<file path="src/rtl/oserdes_pkg.sv">
// oserdes_tx shared types: FSM state, counter width helper and default idle word.
package oserdes_pkg;

  typedef enum logic {
    IDLE = 1'b0,
    RUN  = 1'b1
  } state_e;

  localparam int unsigned OSERDES_DEF_DW    = 4;
  localparam int unsigned OSERDES_DEF_CNT_W = $clog2(OSERDES_DEF_DW);
  localparam logic [7:0]  OSERDES_DEF_TRAIN = 8'h0A;

  function automatic int unsigned cnt_w(input int unsigned dw);
    return (dw < 2) ? 1 : $clog2(dw);
  endfunction

endpackage

</file>
<file path="src/rtl/oserdes_tx_shifter.sv">
// Frame shift register and bit counter; OQ is SR[0], FSTART marks bit 0.
module oserdes_tx_shifter
  import oserdes_pkg::*;
#(
  parameter int unsigned DW = 4,
  parameter int unsigned CW = 2
) (
  input  logic          CLK0,
  input  logic          RST_N,
  input  logic          load_i,
  input  logic [DW-1:0] load_word_i,
  input  logic          shift_i,
  input  logic          clear_i,
  input  logic          run_i,
  output logic          oq_o,
  output logic          last_o,
  output logic          fstart_o
);

  logic [DW-1:0] sr_q, sr_d;
  logic [CW-1:0] cnt_q, cnt_d;

  always_comb begin
    sr_d  = sr_q;
    cnt_d = cnt_q;
    if (load_i) begin
      sr_d  = load_word_i;
      cnt_d = '0;
    end else if (clear_i) begin
      sr_d  = '0;
      cnt_d = '0;
    end else if (shift_i) begin
      sr_d  = sr_q >> 1;
      cnt_d = cnt_q + CW'(1);
    end
  end

  always_ff @(posedge CLK0 or negedge RST_N) begin
    if (!RST_N) begin
      sr_q  <= '0;
      cnt_q <= '0;
    end else begin
      sr_q  <= sr_d;
      cnt_q <= cnt_d;
    end
  end

  assign oq_o     = sr_q[0];
  assign last_o   = (cnt_q == CW'(DW - 1));
  assign fstart_o = run_i && (cnt_q == '0);

endmodule

</file>
<file path="src/rtl/oserdes_tx.sv">
// Parallel-to-serial transmitter, LSB first, training fill when starved.
// Optional OSERDES_TX_STATS_EN adds a saturating UNDERFLOW counter.
module oserdes_tx
  import oserdes_pkg::*;
#(
  parameter int unsigned DATA_WIDTH    = OSERDES_DEF_DW,
  parameter logic [7:0]  TRAIN_PATTERN = OSERDES_DEF_TRAIN
) (
  input  logic                  CLK0,
  input  logic                  RST_N,
  input  logic                  EN,
  input  logic [DATA_WIDTH-1:0] D,
  input  logic                  DVALID,
  output logic                  DREADY,
  output logic                  OQ,
  output logic                  FSTART,
  output logic                  UNDERFLOW
`ifdef OSERDES_TX_STATS_EN
  ,
  input  logic                  STATS_CLR,
  output logic [15:0]           UNDERFLOW_CNT
`endif
);

  localparam int unsigned CW = cnt_w(DATA_WIDTH);

  state_e state_q, state_d;
  logic                  hv_q, hv_d;
  logic [DATA_WIDTH-1:0] hold_q, hold_d;
  logic                  uf_q, uf_d;

  logic                  load, shift, clear;
  logic                  accept, sh_last;
  logic [DATA_WIDTH-1:0] load_word;

  assign accept    = DVALID && !hv_q;
  assign load_word = hv_q ? hold_q : TRAIN_PATTERN[DATA_WIDTH-1:0];

  always_comb begin
    state_d = state_q;
    load    = 1'b0;
    shift   = 1'b0;
    clear   = 1'b0;
    uf_d    = 1'b0;
    unique case (state_q)
      IDLE: begin
        if (EN) begin
          load    = 1'b1;
          state_d = RUN;
        end
      end
      RUN: begin
        if (!sh_last) begin
          shift = 1'b1;
        end else if (EN) begin
          load = 1'b1;
          uf_d = !hv_q;
        end else begin
          clear   = 1'b1;
          state_d = IDLE;
        end
      end
    endcase
  end

  // A load only consumes HOLD when it is full, so it never races an accept.
  always_comb begin
    hv_d   = hv_q;
    hold_d = hold_q;
    if (load && hv_q) begin
      hv_d = 1'b0;
    end else if (accept) begin
      hv_d   = 1'b1;
      hold_d = D;
    end
  end

  always_ff @(posedge CLK0 or negedge RST_N) begin
    if (!RST_N) begin
      state_q <= IDLE;
      hv_q    <= 1'b0;
      hold_q  <= '0;
      uf_q    <= 1'b0;
    end else begin
      state_q <= state_d;
      hv_q    <= hv_d;
      hold_q  <= hold_d;
      uf_q    <= uf_d;
    end
  end

  oserdes_tx_shifter #(
    .DW (DATA_WIDTH),
    .CW (CW)
  ) u_shifter (
    .CLK0        (CLK0),
    .RST_N       (RST_N),
    .load_i      (load),
    .load_word_i (load_word),
    .shift_i     (shift),
    .clear_i     (clear),
    .run_i       (state_q == RUN),
    .oq_o        (OQ),
    .last_o      (sh_last),
    .fstart_o    (FSTART)
  );

  assign DREADY    = !hv_q;
  assign UNDERFLOW = uf_q;

`ifdef OSERDES_TX_STATS_EN
  logic [15:0] ucnt_q, ucnt_d;

  always_comb begin
    ucnt_d = ucnt_q;
    if (STATS_CLR) begin
      ucnt_d = '0;
    end else if (uf_q && (ucnt_q != 16'hFFFF)) begin
      ucnt_d = ucnt_q + 16'd1;
    end
  end

  always_ff @(posedge CLK0 or negedge RST_N) begin
    if (!RST_N) begin
      ucnt_q <= '0;
    end else begin
      ucnt_q <= ucnt_d;
    end
  end

  assign UNDERFLOW_CNT = ucnt_q;
`else
  // No statistics hardware in this build.
`endif

endmodule

</file>
<file path="config.mk">
export PLATFORM = ihp-sg13g2
export DESIGN_NAME = oserdes_tx
export DESIGN_NICKNAME = d
export VERILOG_FILES = /design/src/rtl/oserdes_pkg.sv /design/src/rtl/oserdes_tx_shifter.sv /design/src/rtl/oserdes_tx.sv
export SDC_FILE = /design/constraint.sdc
export NUM_CORES = 1
export LEC_CHECK = 0
export BUFFER_PORTS_ARGS = -buffer_cell sg13g2_buf_2
export CAP_MARGIN = 40
export CORE_AREA = 18 18 81 84
export DETAILED_ROUTE_END_ITERATION = 12
export DIE_AREA = 0 0 99 102
export HOLD_SLACK_MARGIN = 0.15
export PLACE_DENSITY = 0.56
export SYNTH_ARGS = -nofsm -noshare
export SYNTH_HDL_FRONTEND = slang
export SYNTH_SLANG_ARGS = --single-unit
</file>
<file path="constraint.sdc">
create_clock -name CLK0 -period 1.17 [get_ports CLK0]
set_clock_uncertainty 0.2 [all_clocks]
set_input_delay 0.117 -clock CLK0 [delete_from_list [all_inputs] [get_ports CLK0]]
set_output_delay 0.117 -clock CLK0 [all_outputs]
set_load 0.03 [all_outputs]
</file>
==> run summary <==
Final Cycle Share - 94.9%
Max cap viols - 0
GR Overflow Total - 0
Width of the die - 99 um
Filler instances - 264
Yosys cell types - 13
Syn Nets - 59
Largest net degree at the start of global routing - 8
I/O Buffers - 11
Vias in the first global route - 480
Initial core utilization - 25.3%
Area post-placement - 1130 um2
Post-Syn Area - 1010 um2
Footprint of the multi-input gates - 356 um2
Design Area, Final - 1410 um2
Max Buffers Root-to-Sink - 2
Pre-antenna DRT Iters - 4
DP HPWL - 1.30 mm
Num CTS Buffers - 3
DR vias/cell - 5.35
Clk Latency, worst-skew pair - 0.17 ns
Drc violations - 0
Register Area - 637 um2
Hold Crit Class - reg2reg
Synthesized instance count - 51
Setup TNS - 0 ns
Pre-CTS WS - 0.253 ns
Layout net count - 92
Required @ worst endpoint - 1.01 ns
Worst Tran Pin Value - 0.136 ns
Post-route ant nets - 0
Total Power - 0.00158 W
Worst vdd ir - 6.17 mV
GPL Wtd Cong - 0.498
Number of clock sinks - 13
Initial antenna violation count - 0
Ports - 12
Global-route wire length before repair - 3.02 mm
CTS root buf - buf_2
Max-fanout violation count - 0
Post-synthesis register bit count - 13
FP Rows - 17
Status - finished, final reports clean
Layout area overhead - 38.8%
PwrDens - 1120 nW/um2
Total GRT Usage - 2.81%
N_taps - 0
Setup slack after layout - 0.0598 ns
Seq/Total Area, Yosys - 62.8%
Lkg Pwr - 171 nW
H-tree Lvls - 1
Diode count - 0
CTS tree - done
Fmax - 0.901 GHz
Iter 0 DRT Violations - 18
Final setup fails - 0
CP Launch Type - flop
Post-synth top area cell - dfrbpq_1
Die footprint - 10100 um2
RSZ-0062 raised after global routing - no
Slew margin rel. - 94.6%
Final Hold Fails - 0
WL per Instance - 21.3 um
Final min period - 1.11 ns
Crit. End Element - flop
Crit-path max FO - 7
Share of layout cells above drive strength 1 - 22.9%
WP data arrival - 0.95 ns
End-of-flow core utilization - 35.1%
Core Box Area - 4010 um2
Die Y - 102 um
Synth cell count leaders - 13 x dfrbpq_1, 7 x o21ai_1, 6 x nand2_1
DR vias - 444
Synth top area cells - dfrbpq_1 63%, mux2_1 7.2%, o21ai_1 6.3%
Final Max Tran Viols - 0
Top cell type's share of synthesized area - 62.8%
Reg clk slew, reported paths - 0.07 ns
Final WL - 1.76 mm
WS Path Type - reg2reg
Top_reg_cell synth - dfrbpq_1
Syn avg cell area - 19.9 um2
Ys Warns - 1
Top-count cell post-synth - dfrbpq_1
[cell families after synthesis]
| kind of cell | synth area share [%] |
|---|---|
| AND/OR/NAND/NOR | 14.9 |
| AO/OA/AOI/OAI | 11.6 |
| multiplexers | 7.16 |
| buffers and inverters | 2.15 |
| flip-flops | 62.8 |
| XOR/XNOR | 1.43 |
[flip-flops by register name, summed over array words and instances (netlist names)]
| name | cells |
|---|---|
| hold_q | 4 |
| hv_q | 1 |
| state_q | 1 |
| UNDERFLOW | 1 |
| u_shifter.cnt_q | 2 |
| u_shifter.sr_q | 4 |
[placed cells by master (no fill, tap or decap)]
cell type and instances:
a22oi_1 5, nor2_2 2, dfrbpq_1 13, nor3_1 2, and2_2 1, o21ai_1 7, nand2_1 6, dlygate4sd3_1 15
nand2_2 1, xor2_1 1, inv_1 5, nand2b_1 1, buf_1 1, buf_2 15, mux2_1 4, and2_1 4
[cell type report]
type | instances | share of cell area, %
Multi-Input combinational cell | 34 | 25.3
Inverter | 4 | 1.55
Clock inverter | 1 | 0.387
Timing Repair Buffer | 28 | 25.6
Clock buffer | 3 | 1.93
Sequential cell | 13 | 45.2
[what timing repair did]
action / in CTS / in global routing
endpoints found under the setup margin: 0 / 0
hold endpoints to repair: 19 / 0
hold buffers: 15 / 0
setup buffers: 0 / 0
gates resized for setup: 0 / 0
[per-layer routing]
metal   part of all wire [%]  vias up  wire length (um)  track usage [%]
Metal1                     -      250                 -                -
Metal4                   1.2        0                22                0
Metal5                     0        -                 0                0
Metal2                    54      189               947             6.54
Metal3                    45        5               795             4.83
[worst max-delay path, cell delays in order, from the launching register on]
cell	delay, ns
dfrbpq_1	0.25
dlygate4sd3_1	0.41
nand2_1	0.05
nor3_1	0.08
[power by group]
| part | total, W | internal [W] | switching (W) |
|---|---|---|---|
| registers | 0.000909 | 0.000838 | 0.0000710 |
| logic | 0.000529 | 0.000305 | 0.000223 |
| clock network | 0.000142 | 0.0000541 | 0.0000874 |
| total | 0.00158 | 0.00120 | 0.000382 |
[path summary, 6_finish.rpt]
check,from,slack [ns],end,cells past startpoint
min in group asynchronous,RST_N,0.33,hold_q[1],2
max,state_q,0.06,UNDERFLOW,3
min,u_shifter.cnt_q[0],0.16,u_shifter.cnt_q[0],1
max in group asynchronous,RST_N,0.24,u_shifter.cnt_q[0],3
min reg2reg,u_shifter.cnt_q[0],0.16,u_shifter.cnt_q[0],1
max reg2reg,state_q,0.06,UNDERFLOW,3
[metrics by stage]
stage | hold WS (ns) | instances
global placement | 0.0942 | 64
global route | 0.172 | 83
floorplan | 0.00531 | 51
detailed placement | 0.0942 | 64
finish | 0.156 | 83
CTS | 0.157 | 83
Power figures use the tool's default switching activity.
